==> src/rtl/wb_master_single.sv <==
// Wishbone B4 classic single-cycle master: turns one valid/ready command into one
// bus READ or WRITE, then returns one response (read data or timeout error).
module wb_master_single #(
  parameter int ADDR_WIDTH = 16,
  parameter int DATA_WIDTH = 32,
  parameter int GRANULE    = 8,
  parameter int TIMEOUT    = 255
) (
  input  logic                           clk_i,
  input  logic                           rst_i,
  input  logic                           cmd_valid_i,
  output logic                           cmd_ready_o,
  input  logic                           cmd_we_i,
  input  logic [ADDR_WIDTH-1:0]          cmd_adr_i,
  input  logic [DATA_WIDTH-1:0]          cmd_dat_i,
  input  logic [DATA_WIDTH/GRANULE-1:0]  cmd_sel_i,
  output logic                           rsp_valid_o,
  input  logic                           rsp_ready_i,
  output logic [DATA_WIDTH-1:0]          rsp_dat_o,
  output logic                           rsp_err_o,
  output logic                           cyc_o,
  output logic                           stb_o,
  output logic                           we_o,
  output logic [ADDR_WIDTH-1:0]          adr_o,
  output logic [DATA_WIDTH-1:0]          dat_o,
  output logic [DATA_WIDTH/GRANULE-1:0]  sel_o,
  input  logic [DATA_WIDTH-1:0]          dat_i,
  input  logic                           ack_i
);

  localparam int SEL_WIDTH = DATA_WIDTH / GRANULE;
  localparam int CNT_WIDTH = (TIMEOUT > 0) ? $clog2(TIMEOUT + 1) : 1;
  localparam logic [CNT_WIDTH-1:0] CNT_LIMIT = (TIMEOUT > 0) ? CNT_WIDTH'(TIMEOUT - 1) : '0;
  localparam logic [CNT_WIDTH-1:0] CNT_MAX   = '1;

  typedef enum logic [1:0] {
    IDLE,
    BUS,
    RESPOND
  } state_e;

  state_e                  state_q;
  logic [CNT_WIDTH-1:0]    cnt_q;
  logic [CNT_WIDTH-1:0]    cnt_d;
  logic                    timeout_d;
  logic                    cmd_ready_q;
  logic                    rsp_valid_q;
  logic [DATA_WIDTH-1:0]   rsp_dat_q;
  logic                    rsp_err_q;
  logic                    cyc_q;
  logic                    stb_q;
  logic                    we_q;
  logic [ADDR_WIDTH-1:0]   adr_q;
  logic [DATA_WIDTH-1:0]   dat_q;
  logic [SEL_WIDTH-1:0]    sel_q;

  // Counter saturates so a disabled timeout can never wrap back onto the limit.
  assign cnt_d     = (cnt_q == CNT_MAX) ? cnt_q : cnt_q + 1'b1;
  assign timeout_d = (TIMEOUT != 0) && (cnt_q == CNT_LIMIT);

  always_ff @(posedge clk_i) begin
    if (rst_i) begin
      state_q     <= IDLE;
      cnt_q       <= '0;
      cmd_ready_q <= 1'b0;
      rsp_valid_q <= 1'b0;
      rsp_dat_q   <= '0;
      rsp_err_q   <= 1'b0;
      cyc_q       <= 1'b0;
      stb_q       <= 1'b0;
      we_q        <= 1'b0;
      adr_q       <= '0;
      dat_q       <= '0;
      sel_q       <= '0;
    end else begin
      unique case (state_q)
        IDLE: begin
          if (cmd_ready_q && cmd_valid_i) begin
            cmd_ready_q <= 1'b0;
            cyc_q       <= 1'b1;
            stb_q       <= 1'b1;
            we_q        <= cmd_we_i;
            adr_q       <= cmd_adr_i;
            dat_q       <= cmd_dat_i;
            sel_q       <= cmd_sel_i;
            cnt_q       <= '0;
            state_q     <= BUS;
          end else begin
            cmd_ready_q <= 1'b1;
          end
        end
        BUS: begin
          // ack has priority over a timeout landing on the same edge.
          if (ack_i || timeout_d) begin
            rsp_dat_q   <= (ack_i && !we_q) ? dat_i : '0;
            rsp_err_q   <= !ack_i;
            rsp_valid_q <= 1'b1;
            cyc_q       <= 1'b0;
            stb_q       <= 1'b0;
            we_q        <= 1'b0;
            adr_q       <= '0;
            dat_q       <= '0;
            sel_q       <= '0;
            state_q     <= RESPOND;
          end else begin
            cnt_q <= cnt_d;
          end
        end
        RESPOND: begin
          if (rsp_ready_i) begin
            rsp_valid_q <= 1'b0;
            rsp_err_q   <= 1'b0;
            cmd_ready_q <= 1'b1;
            state_q     <= IDLE;
          end
        end
        default: state_q <= IDLE;
      endcase
    end
  end

  assign cmd_ready_o = cmd_ready_q;
  assign rsp_valid_o = rsp_valid_q;
  assign rsp_dat_o   = rsp_dat_q;
  assign rsp_err_o   = rsp_err_q;
  assign cyc_o       = cyc_q;
  assign stb_o       = stb_q;
  assign we_o        = we_q;
  assign adr_o       = adr_q;
  assign dat_o       = dat_q;
  assign sel_o       = sel_q;

endmodule

==> config.mk <==
export PLATFORM = asap7
export DESIGN_NAME = wb_master_single
export DESIGN_NICKNAME = d
export VERILOG_FILES = /design/src/rtl/wb_master_single.sv
export SDC_FILE = /design/constraint.sdc
export NUM_CORES = 1
export LEC_CHECK = 0
export BUFFER_PORTS_ARGS = -buffer_cell BUFx3_ASAP7_75t_R
export CAP_MARGIN = 20
export CORE_AREA = 1 1 15.5 12.1
export CORNER = WC
export CTS_BUF_LIST = BUFx8_ASAP7_75t_R
export CTS_CLUSTER_DIAMETER = 8
export CTS_CLUSTER_SIZE = 28
export DETAILED_ROUTE_END_ITERATION = 16
export DIE_AREA = 0 0 16.5 13.1
export PLACE_DENSITY = 0.72
export SETUP_SLACK_MARGIN = 10.0
export SYNTH_ARGS = -nofsm -noshare
export SYNTH_HDL_FRONTEND = slang
export SYNTH_SLANG_ARGS = --single-unit
==> constraint.sdc <==
# times in ps, capacitances in fF
create_clock -name clk_i -period 540 [get_ports clk_i]
set_clock_uncertainty 15 [all_clocks]
set_input_delay 81 -clock clk_i [delete_from_list [all_inputs] [get_ports clk_i]]
set_output_delay 81 -clock clk_i [all_outputs]
set_load 3 [all_outputs]
# [After elaboration in Yosys (flattened, before gate mapping)]
# Cells that the tools add are included.
# Widths: inputs -> output; s select.
[classes] n_addsub=1 mux=31 n_reduce_logical=15 eq_ne=9
[op_table] cell="$mux 32" count=3
[op_table] cell="$pmux 32 s2" count=1
[op_table] cell="$mux 16" count=2
[op_table] cell="$pmux 16 s2" count=1
[op_table] cell="$mux 8" count=3
[op_table] cell="$eq 8x8->1 const B" count=2
[op_table] cell="$pmux 8 s2" count=1
[op_table] cell="$ne 2x2->1 const B" count=5
[op_table] cell="$pmux 1 s2" count=5
[op_table] cell="$reduce_and 3->1" count=3
[op_table] cell="$add 8x1->8 const B" count=1
[op_table] cell="$mux 1" count=8
[op_table] cell="$mux 4" count=2
[op_table] cell="$pmux 4 s2" count=1
[op_table] cell="$mux 2" count=3
[op_table] cell="$pmux 2 s3" count=1
[op_table] cell="$reduce_bool 2->1" count=3
[op_table] cell="$reduce_and 2->1" count=2
[op_table] cell="$reduce_and 4->1" count=1
[op_table] cell="$eq 2x1->1 const B" count=1
[op_table] cell="$eq 2x2->1 const B" count=1
[op_table] cell="$logic_and 1x1->1" count=2
[op_table] cell="$logic_not 1->1" count=2
[op_table] cell="$logic_not 2->1" count=1
[op_table] cell="$logic_or 1x1->1" count=1
[totals] out_inout_bits=90 register_bits=99 word_cells=67

# [Depth between registers and ports, before layout]
# Gate-level depths: netlist of run 1.
[depth] ltp_word=4 depth_mapped=8 ltp_nobuf=5

# [Worst setup path before layout of run 1]
# Ideal clock, no wire load.
[synth_path] path_type="reg2reg" start="reg cnt_q[4]" end="reg cnt_q[1]" stages_incl_launch_ff=8 setup_slack_ps=59.9 n_path_buf=2 arrival_time_ps=438.3 required_time_ps=498.1 setup_ps=26.9 period_less_slack_ps=480.1 cell_sequence="DFFHQNx1 > OR4x1 > OR5x2 > AO21x1 > BUFx6f > NAND2x2 > OA211x2 > BUFx6f"
[synth_via] elab_chain_cells=4
[synth_rtl] item="start: declaration" line_no="43" source="logic [CNT_WIDTH-1:0] cnt_q;"
[synth_rtl] item="start signal: assignment" line_no="106" source="cnt_q <= cnt_d;"
[synth_rtl] item="$eq 8x8->1" line_no="59" source="assign timeout_d = (TIMEOUT != 0) && (cnt_q == CNT_LIMIT);"
[synth_rtl] item="$logic_or 1x1->1" line_no="94" source="if (ack_i || timeout_d) begin"
[synth_rtl] item="$ne 2x2->1 (no source line)"
[synth_rtl] item="$reduce_and 4->1 (no source line) (*)"
# Mark *: on every way between the ends. The rest lies on a longest branch, timed or not.
# A chain may end at the register's enable or synchronous reset.

# [Final worst setup path of run 1]
[layout_path] start="reg cnt_q[6]" end="reg rsp_dat_q[9] (netlist: rsp_dat_o[9])"
[layout_via] elab_chain_cells=3
[layout_rtl] item="$eq 8x8->1" line_no="59"
[layout_rtl] item="$logic_or 1x1->1" line_no="94"
[layout_rtl] item="$reduce_and 2->1 (no source line)"
[layout_rtl] item="end signal: assignment" line_no="95" source="rsp_dat_q <= (ack_i && !we_q) ? dat_i : '0;"
[layout_rtl] item="end: declaration" line_no="48" source="logic [DATA_WIDTH-1:0] rsp_dat_q;"
# No other way between the ends.

==> metrics, run 1 <==
IO Pins=between 150 and 200; flops & latches, synth=99; DP Area=~84 um^2; Hold Path Sink=adr_o[13]$_SDFFE_PP0P_; fillcell total=792; routability cong.=0.539; Least-Margin Pin Slew=~300 ps; proportion of layout cells with a drive suffix above 1=0.351; async set-or-reset flop fraction in the synthesized netlist=0; IO buf count=roughly 180; height of the chip=roughly 13 um; antenna-violating nets left=0; worst r2r dst=rsp_dat_o[9]$_SDFFE_PP0P_; post-cts hold buffer count=0; Critical Setup Path Class=register to register; fin nets=roughly 800; status=completed; first-pass GRT wire length=2340 um; 1st-iter DRT viols=about 140; Syn-to-layout area delta=24.2%; WL final=between 1000 and 1500 um; CTS max path bufs=2; part of the cycle the worst path needs=0.932; Lkg Pwr=between 1000 and 1500 nW; critical path endpoint category=register; slowest CP cell=OR5x2; max-cap viol count=0; min-delay src=cmd_adr_i[13]; pwr dens=between 4000 and 5000 nW/um^2; clock tree from TritonCTS=done; routed length on M4=roughly 140 um; Design Area, Final=just under 90 um^2; min cycle time layout=503 ps; Cell variety after synth=28; All-Layer GR Usage=0.0830; cts repair resizes=0; worst-path fanout max=26; crit path buf inv count=1; Initial Util=0.447; Hold WC Path Type=input pin to register; final hold viol count=0; Peak Freq=approximately 2.0 GHz; Util after Layout=0.555; Reg2Reg Launch Point=cnt_q[6]$_SDFFE_PP0P_; Core Rows=40; clock latency on the worst-skew pair=79 ps; count leader, synth=INVx1; Hold Path Stages=3; Syn Area/Cell=~0.12 um^2; setup violators final=0; ranking of synthesized cells by area=DFFHQNx1 (41%), AOI21x1 (9.9%), OR3x1 (7.3%), NAND2x1 (7.1%), INVx1 (6.3%); chain of cells forming the critical path=OR4x1, OR5x2, AO21x2, BUFx6f, AO21x1, AND2x4; Synth area leader=DFFHQNx1; Syn Std Cell Area=69.8 um^2; Max IR drop VDD=between 1500 and 2000 uV; Clk Tree Root Cell=BUFx8; GRT overflow=0; Seq/Total Area, Yosys=0.414; die area=approximately 220 um^2; biggest cell delay along the critical path=103 ps; ys flop type=DFFHQNx1; Reg2Reg Setup Slack=37 ps; worst slack at placement=about 50 ps; clk sinks=slightly below 100; vias in the first global route=5133; arrival time worst endpoint=~560 ps; Setup WS post-layout=about 37 ps; worst hold slack=~20 ps; Worst slew margin=0.0824; Net Count, Synth=approximately 650; Ys Warns=1; setup TNS=0 ps; drt first pass iters=4; top sig layer=M5; per-cell routed wire length=approximately 1.8 um; delay-heaviest family, CP=simple AND/OR/NAND/NOR gates; Vias=5169; Post-synth top cells=INVx1 (101), DFFHQNx1 (99), AOI21x1 (59); Die Wd=about 17 um; Placeable Area=between 150 and 200 um^2; RSZ-0062 raised after global routing=no; Syn Inst Count=563; element type at the critical path start=register; largest net degree at the start of global routing=slightly above 60; M3 routed WL=between 600 and 700 um; post-CTS setup buffer count=0; final-report max-slew violation count=0; H-tree depth=3; DP HPWL=1080 um; ANT cells=0; Required @ worst endpoint=~600 ps; Reg2Reg Depth=6; vias per inst=roughly 6.5; drt drc=0; Synth top area share=0.414; Num CTS Buffers=9; M2 wire length=just over 500 um; Worst-path clk slew=around 28 ps
-- layout by cell type (no fill, tap or decap), drive strengths merged, types with 2 or more instances in the layout --
master,count
BUF,197
INV,106
DFFHQN,99
AOI21,59
OR3,58
NAND2,58
AO21,38
AND2,35
AND4,34
AND3,6
OAI21,5
OR4,4
OA21,3
OA211,3
NOR2,3
AO32,2
-- worst max-delay path by stage --
stage	start	endpoint	slack (ps)	cells after the start
finish	cnt_q[6]$_SDFFE_PP0P_	rsp_dat_o[9]$_SDFFE_PP0P_	37	6
global route	cnt_q[6]$_SDFFE_PP0P_	rsp_dat_o[8]$_SDFFE_PP0P_	28	6
CTS	cnt_q[6]$_SDFFE_PP0P_	rsp_dat_o[9]$_SDFFE_PP0P_	42	6
detailed placement	cnt_q[6]$_SDFFE_PP0P_	rsp_dat_o[9]$_SDFFE_PP0P_	49	6
global placement	cnt_q[6]$_SDFFE_PP0P_	rsp_dat_o[9]$_SDFFE_PP0P_	59	6
floorplan	cnt_q[4]$_SDFFE_PP0P_	cnt_q[1]$_SDFFE_PP0P_	60	7
-- tightest hold or removal path, stage by stage --
cell,delay (ps)
BUFx3,21
NAND2x1,17
AOI21x1,16
-- sequential cells by signal, summed over array words and instances (netlist names) --
register	count
adr_o	16
state_q	2
sel_o	4
cnt_q	8
cmd_ready_o	1
stb_o	1
rsp_valid_o	1
we_o	1
dat_o	32
rsp_err_o	1
rsp_dat_o	32
-- cell families after synthesis --
logic type / share of synthesized area
compound gates: 0.172
buf+inv: 0.128
simple gates: 0.287
flops: 0.414
-- stage by stage --
stage          std cells  total power [mW]
3_5_place_dp         780             0.261
6_report             796             0.367
4_1_cts              796             0.370
2_1_floorplan        563             0.237
3_3_place_gp         780             0.261
5_1_grt              796             0.378
-- report_power, final --
group	internal [mW]	switching [mW]
clock	0.0533	0.0592
combinational	0.0323	0.0356
sequential	0.181	0.00417
total	0.267	0.0990
-- cell type report --
cell class / count / area (um^2) / share of cell area
tap: 80 / 2.33 / 0.0269
sequential: 99 / 28.9 / 0.333
timing repair buffer: 187 / 16.6 / 0.191
clock inverter: 6 / 0.685 / 0.00790
inverter: 101 / 4.45 / 0.0513
clock buffer: 10 / 1.75 / 0.0202
multi-input combinational: 313 / 32.0 / 0.369
-- per-layer routing --
metal | track usage | vias up
M1 | - | 2106
M2 | 0.174 | 2598
M3 | 0.162 | 322
M4 | 0.0325 | 143
M5 | 0.0408 | 0
M6 | 0 | 0
M7 | 0 | -
Note: power is estimated with default switching activity, not from simulation.
==> run 2: changes to the inputs <==
Settings changed: RECOVER_POWER set to 100.
==> run 2 against run 1 <==
Effect of this change:
- the run now ends with slew limit unresolved
- non-clock buffer count unchanged
- critical endpoint is now we_o
- routed wire length is 0.34% higher
- largest power group unchanged
- largest cell class unchanged
- global-route usage unchanged
- critical path depth fell by 4
- die area unchanged
- clock power is essentially flat
- critical path type is now register to output port
- hold slack better by 0.34 ps
==> metrics, run 2 (same netlist as run 1, synthesis figures left out) <==
pwr dens=about 4300 nW/um^2; worst slack at placement=slightly below 50 ps; worst-path fanout max=34; drt drc=0; Num CTS Buffers=9; crit path buf inv count=2; largest net degree at the start of global routing=62; final-report max-slew violation count=35; final hold viol count=0; critical path endpoint category=output port; part of the cycle the worst path needs=0.933; Max IR drop VDD=about 1800 uV; fillcell total=between 800 and 900; height of the chip=13.1 um; Syn-to-layout area delta=22.3%; Least-Margin Pin Slew=384 ps; 1st-iter DRT viols=120; biggest cell delay along the critical path=between 200 and 250 ps; WL final=around 1500 um; setup violators final=0; arrival time worst endpoint=about 410 ps; Vias=5168; H-tree depth=3; proportion of layout cells with a drive suffix above 1=0.348; Peak Freq=1.99 GHz; status=finished, violations left; IO Pins=180; element type at the critical path start=register; ANT cells=0; min cycle time layout=approximately 500 ps; Required @ worst endpoint=roughly 440 ps; Critical Setup Path Class=register to output port; Final Non-Filler Cells=about 800; most frequent cells in the layout=INVx1 (101), DFFHQNx1 (99), BUFx2 (91); Setup WS post-layout=approximately 36 ps; clock latency on the worst-skew pair=~79 ps; chain of cells forming the critical path=INVx1, BUFx3; vias in the first global route=between 5k and 6k; Core Rows=40; die area=between 200 and 250 um^2; All-Layer GR Usage=0.0830; commonest non-fill, non-tap cell in the layout=INVx1; first-pass GRT wire length=about 2300 um; Placeable Area=approximately 160 um^2; delay-heaviest family, CP=flip-flops; post-CTS setup buffer count=0; Placed Instances=a little under 800; Initial Util=0.447; post-cts hold buffer count=0; drt first pass iters=4; antenna-violating nets left=0; clk sinks=around 100; GRT overflow=0; Worst-path clk slew=28 ps; RSZ-0062 raised after global routing=no; Hold WC Path Type=input pin to register; cts repair resizes=0; Lkg Pwr=between 1000 and 1500 nW; setup TNS=0 ps; max-cap viol count=0; vias per inst=approximately 6.5; IO buf count=about 180; clock tree from TritonCTS=done; routability cong.=approximately 0.54; fin nets=about 800; CTS max path bufs=2; slowest CP cell=DFFHQNx1; violated checks=slew limit; Clk Tree Root Cell=BUFx8; DP HPWL=~1100 um; Worst slew margin=-0.199; per-cell routed wire length=about 1.8 um; Die Wd=approximately 17 um
## run 2: changes by cell type in the layout (fill, tap and decap cells not counted)
cell      change
DFFHQNx1      +1
BUFx3        -89
NAND2x1       +1
DFFHQNx2      -1
BUFx2        +89
NAND2x2       -1
## run 2: worst register-to-register path: cells and delay by family (launching register included)
kind / cells / stage delay [ps]
DFF: 1 / 99
buffers and inverters: 1 / 55
and+or+nand+nor: 3 / 210
AOI/OAI and AO/OA: 2 / 120
## run 2: power by group
group | switching, mW | leakage [nW] | internal [mW]
registers | 0.00419 | 256 | 0.181
clock network | 0.0593 | 40.2 | 0.0533
logic | 0.0354 | 927 | 0.0299
## run 2: path summary, 6_finish.rpt
| check | from | cells past startpoint | slack [ps] | end |
|---|---|---|---|---|
| worst max-delay path | we_o$_SDFFE_PP0P_ | 2 | 36 | we_o |
| worst min-delay path | cmd_adr_i[0] | 3 | 21 | adr_o[0]$_SDFFE_PP0P_ |
| worst max register to register | cnt_q[6]$_SDFFE_PP0P_ | 6 | 39 | rsp_dat_o[9]$_SDFFE_PP0P_ |
| worst min register to register | dat_o[22]$_SDFFE_PP0P_ | 2 | 81 | dat_o[22]$_SDFFE_PP0P_ |
## run 2: final cells by class
class                      count  area, um^2  area share
multi-input combinational    313        32.0       0.374
sequential                    99        28.9       0.338
timing repair buffer         187        15.3       0.179
inverter                     101        4.45      0.0521
tap                           80        2.33      0.0273
clock buffer                  10        1.75      0.0205
clock inverter                 6       0.685     0.00803
## run 2: routing by layer
metal / GRT usage / vias up / routed length (um) / share of wire
M1: - / 2106 / - / -
M2: 0.174 / 2601 / 519 / 0.35
M3: 0.162 / 320 / 689 / 0.47
M4: 0.0325 / 141 / 140 / 0.096
M5: 0.0408 / 0 / 113 / 0.077
M6: 0 / 0 / 0 / 0
M7: 0 / - / 0 / 0
## run 2: per-stage QoR
stage,instance area (um^2),util,power [mW],hold slack (ps)
floorplan,69.8,-,0.237,78.6
global placement,84.3,0.539,0.261,80.4
detailed placement,84.3,0.539,0.261,80.7
CTS,86.7,0.555,0.370,17.6
global route,85.4,0.546,0.375,16.9
finish,85.4,0.546,0.365,20.6
==> run 3: changes to the inputs <==
Settings changed: ABC_AREA set to 1, CORE_AREA 1 1 15.5 12.1 to 1 1 15.6 12.2, DIE_AREA 0 0 16.5 13.1 to 0 0 16.6 13.2, PLACE_DENSITY 0.72 to not set, PLACE_DENSITY_LB_ADDON set to 0.08.
==> run 3 against run 2 <==
Effect of this change:
- the run now ends clean
- sequential cell count unchanged
- critical path depth increased by 6
- hold slack got worse by 1.3 ps
- combinational power increased by 10%
==> metrics, run 3 <==
antenna-violating nets left=0; post-synthesis simple-gate area fraction=0.232; worst slack at placement=around 79 ps; vias in the first global route=around 5.1k; die area=roughly 220 um^2; element type at the critical path start=register; Seq/Total Area, Yosys=0.411; routability cong.=~0.54; Post-synth top cells=INVx1 (138), NAND2x1 (119), DFFHQNx1 (99); IO Pins=180; Reg2Reg Launch Point=cnt_q[0]$_SDFFE_PP0P_; worst-path fanout max=34; Core Rows=41; DP HPWL=~1000 um; post-cts hold buffer count=0; largest family of logic cells by synthesized area=simple AND/OR/NAND/NOR gates; per-cell routed wire length=1.63 um; final hold viol count=0; H-tree depth=3; CTS max path bufs=2; area share of fa/ha/maj cells after synthesis=0; Initial Util=0.437; clock latency on the worst-skew pair=about 80 ps; Max IR drop VDD=1850 uV; pwr dens=between 4000 and 5000 nW/um^2; All-Layer GR Usage=0.0791; RSZ-0062 raised after global routing=no; Cell variety after synth=17; Required @ worst endpoint=~580 ps; 1st-iter DRT viols=between 70 and 80; Syn Std Cell Area=about 70 um^2; height of the chip=13.2 um; Compound-Gate Fraction of Synth Area=0.227; min-delay src=cmd_dat_i[27]; clk sinks=between 90 and 100; ys flop type=DFFHQNx1; Lkg Pwr=about 1200 nW; count leader, synth=INVx1; Worst slew margin=0.114; commonest non-fill, non-tap cell in the layout=INVx1; ANT cells=0; worst r2r dst=dat_o[21]$_SDFFE_PP0P_; post-CTS setup buffer count=0; Worst-path clk slew=29 ps; Syn Area/Cell=approximately 0.12 um^2; GRT overflow=0; Num CTS Buffers=9; Reg2Reg Setup Slack=~60 ps; Peak Freq=between 2 and 2.5 GHz; drt first pass iters=2; flops & latches, synth=99; critical path endpoint category=register; async set-or-reset flop fraction in the synthesized netlist=0; Synth area leader=DFFHQNx1; crit path buf inv count=2; largest net degree at the start of global routing=between 50 and 60; ranking of synthesized cells by area=DFFHQNx1 (41%), NAND2x1 (15%), AOI21x1 (11%), INVx1 (8.6%), NOR2x1 (5.7%); Placeable Area=161 um^2; biggest cell delay along the critical path=between 100 and 150 ps; slowest CP cell=DFFHQNx1; Net Count, Synth=about 690; Vias=roughly 5.1k; DP Area=86.5 um^2; chain of cells forming the critical path=INVx1, NOR2x1, NAND2x1, OAI21x1, AOI21x1, BUFx3, NAND2x1, AOI21x1; status=completed; cts repair resizes=0; Die Wd=~17 um; setup TNS=0 ps; IO buf count=between 150 and 200; clock tree from TritonCTS=done; vias per inst=about 6; final-report max-slew violation count=0; Synth top area share=0.411; arrival time worst endpoint=between 500 and 600 ps; delay-heaviest family, CP=buffers and inverters; Reg2Reg Depth=8; Design Area, Final=87.2 um^2; max-cap viol count=0; area of the multi-input gates=approximately 33 um^2; Syn Inst Count=between 600 and 700; Hold Path Sink=dat_o[27]$_SDFFE_PP0P_; most frequent cells in the layout=INVx1 (140), NAND2x1 (119), DFFHQNx1 (99); xor/xnor share of the synthesized area=0.00456; Syn-to-layout area delta=24.1%; WL final=approximately 1400 um; fin nets=860; proportion of layout cells with a drive suffix above 1=0.320; min cycle time layout=around 480 ps; setup violators final=0; Clk Tree Root Cell=BUFx8; drt drc=0; part of the cycle the worst path needs=0.889; Ys Warns=1; Hold WC Path Type=input pin to register; Setup WS post-layout=~60 ps; first-pass GRT wire length=2290 um; fillcell total=around 940; Critical Setup Path Class=register to register; Hold Path Stages=3; Least-Margin Pin Slew=about 280 ps; storage element area=between 20 and 30 um^2
-- run 3: cell types whose count changed after synthesis, sizes merged, moves of 5 or more --
cell,before,now
INV,101,139
NAND3,0,8
AOI21,59,64
NOR2,3,46
BUF,50,32
AND2,35,3
OA21,3,39
OAI21,5,10
OR3,58,0
NAND2,58,119
AND4,34,0
-- run 3: layout make-up --
class	count	area share
Tap cell	82	0.0274
Timing Repair Buffer	189	0.174
Inverter	139	0.0697
Sequential cell	99	0.331
Clock inverter	7	0.00619
Clock buffer	9	0.0181
Multi-Input combinational cell	332	0.374
-- run 3: cells by family (layout without fill, tap and decap cells) --
family	after synthesis	count (layout)
xor+xnor	2	2
simple gates	180	180
compound gates	150	150
flops	99	99
buf+inv	171	344
-- run 3: layer usage --
| layer | global-route usage | up-vias | routed length, um | part of all wire |
|---|---|---|---|---|
| M6 | 0 | 0 | 0 | 0 |
| M2 | 0.171 | 2562 | 562 | 0.40 |
| M7 | 0 | - | 0 | 0 |
| M5 | 0.0350 | 0 | 88 | 0.063 |
| M3 | 0.143 | 292 | 602 | 0.43 |
| M1 | - | 2137 | - | - |
| M4 | 0.0432 | 111 | 144 | 0.10 |
-- run 3: worst min-delay path: cells and delay by family --
kind / cells / cell delay, ps
buffers and inverters: 1 / 21
AO/OA/AOI/OAI: 1 / 15
AND/OR/NAND/NOR: 1 / 17
-- run 3: where the power goes --
| group | internal [mW] | total [mW] | switching (mW) |
|---|---|---|---|
| Clock | 0.0488 | 0.108 | 0.0596 |
| Sequential | 0.183 | 0.186 | 0.00311 |
| Combinational | 0.0302 | 0.0731 | 0.0420 |
| Total | 0.262 | 0.368 | 0.105 |
-- run 3: worst max path at each step --
stage,start,to,slack [ps],cells after the start
global route,cnt_q[0]$_SDFFE_PP0P_,dat_o[24]$_SDFFE_PP0P_,38,8
finish,cnt_q[0]$_SDFFE_PP0P_,dat_o[21]$_SDFFE_PP0P_,60,8
global placement,cnt_q[0]$_SDFFE_PP0P_,dat_o[11]$_SDFFE_PP0P_,93,8
CTS,state_q[1]$_SDFFE_PP0P_,rsp_dat_o[1]$_SDFFE_PP0P_,74,7
floorplan,cnt_q[0]$_SDFFE_PP0P_,we_o$_SDFFE_PP0P_,127,8
detailed placement,state_q[1]$_SDFFE_PP0P_,rsp_dat_o[5]$_SDFFE_PP0P_,79,7
-- run 3: per-stage QoR --
stage          instances  power [mW]  utilization  hold slack [ps]
2_1_floorplan        602       0.242            -             62.1
3_3_place_gp         841       0.269        0.538             68.2
3_5_place_dp         841       0.269        0.538             68.0
4_1_cts              857       0.375        0.551             16.8
5_1_grt              857       0.379        0.542             14.7
6_report             857       0.368        0.542             19.2
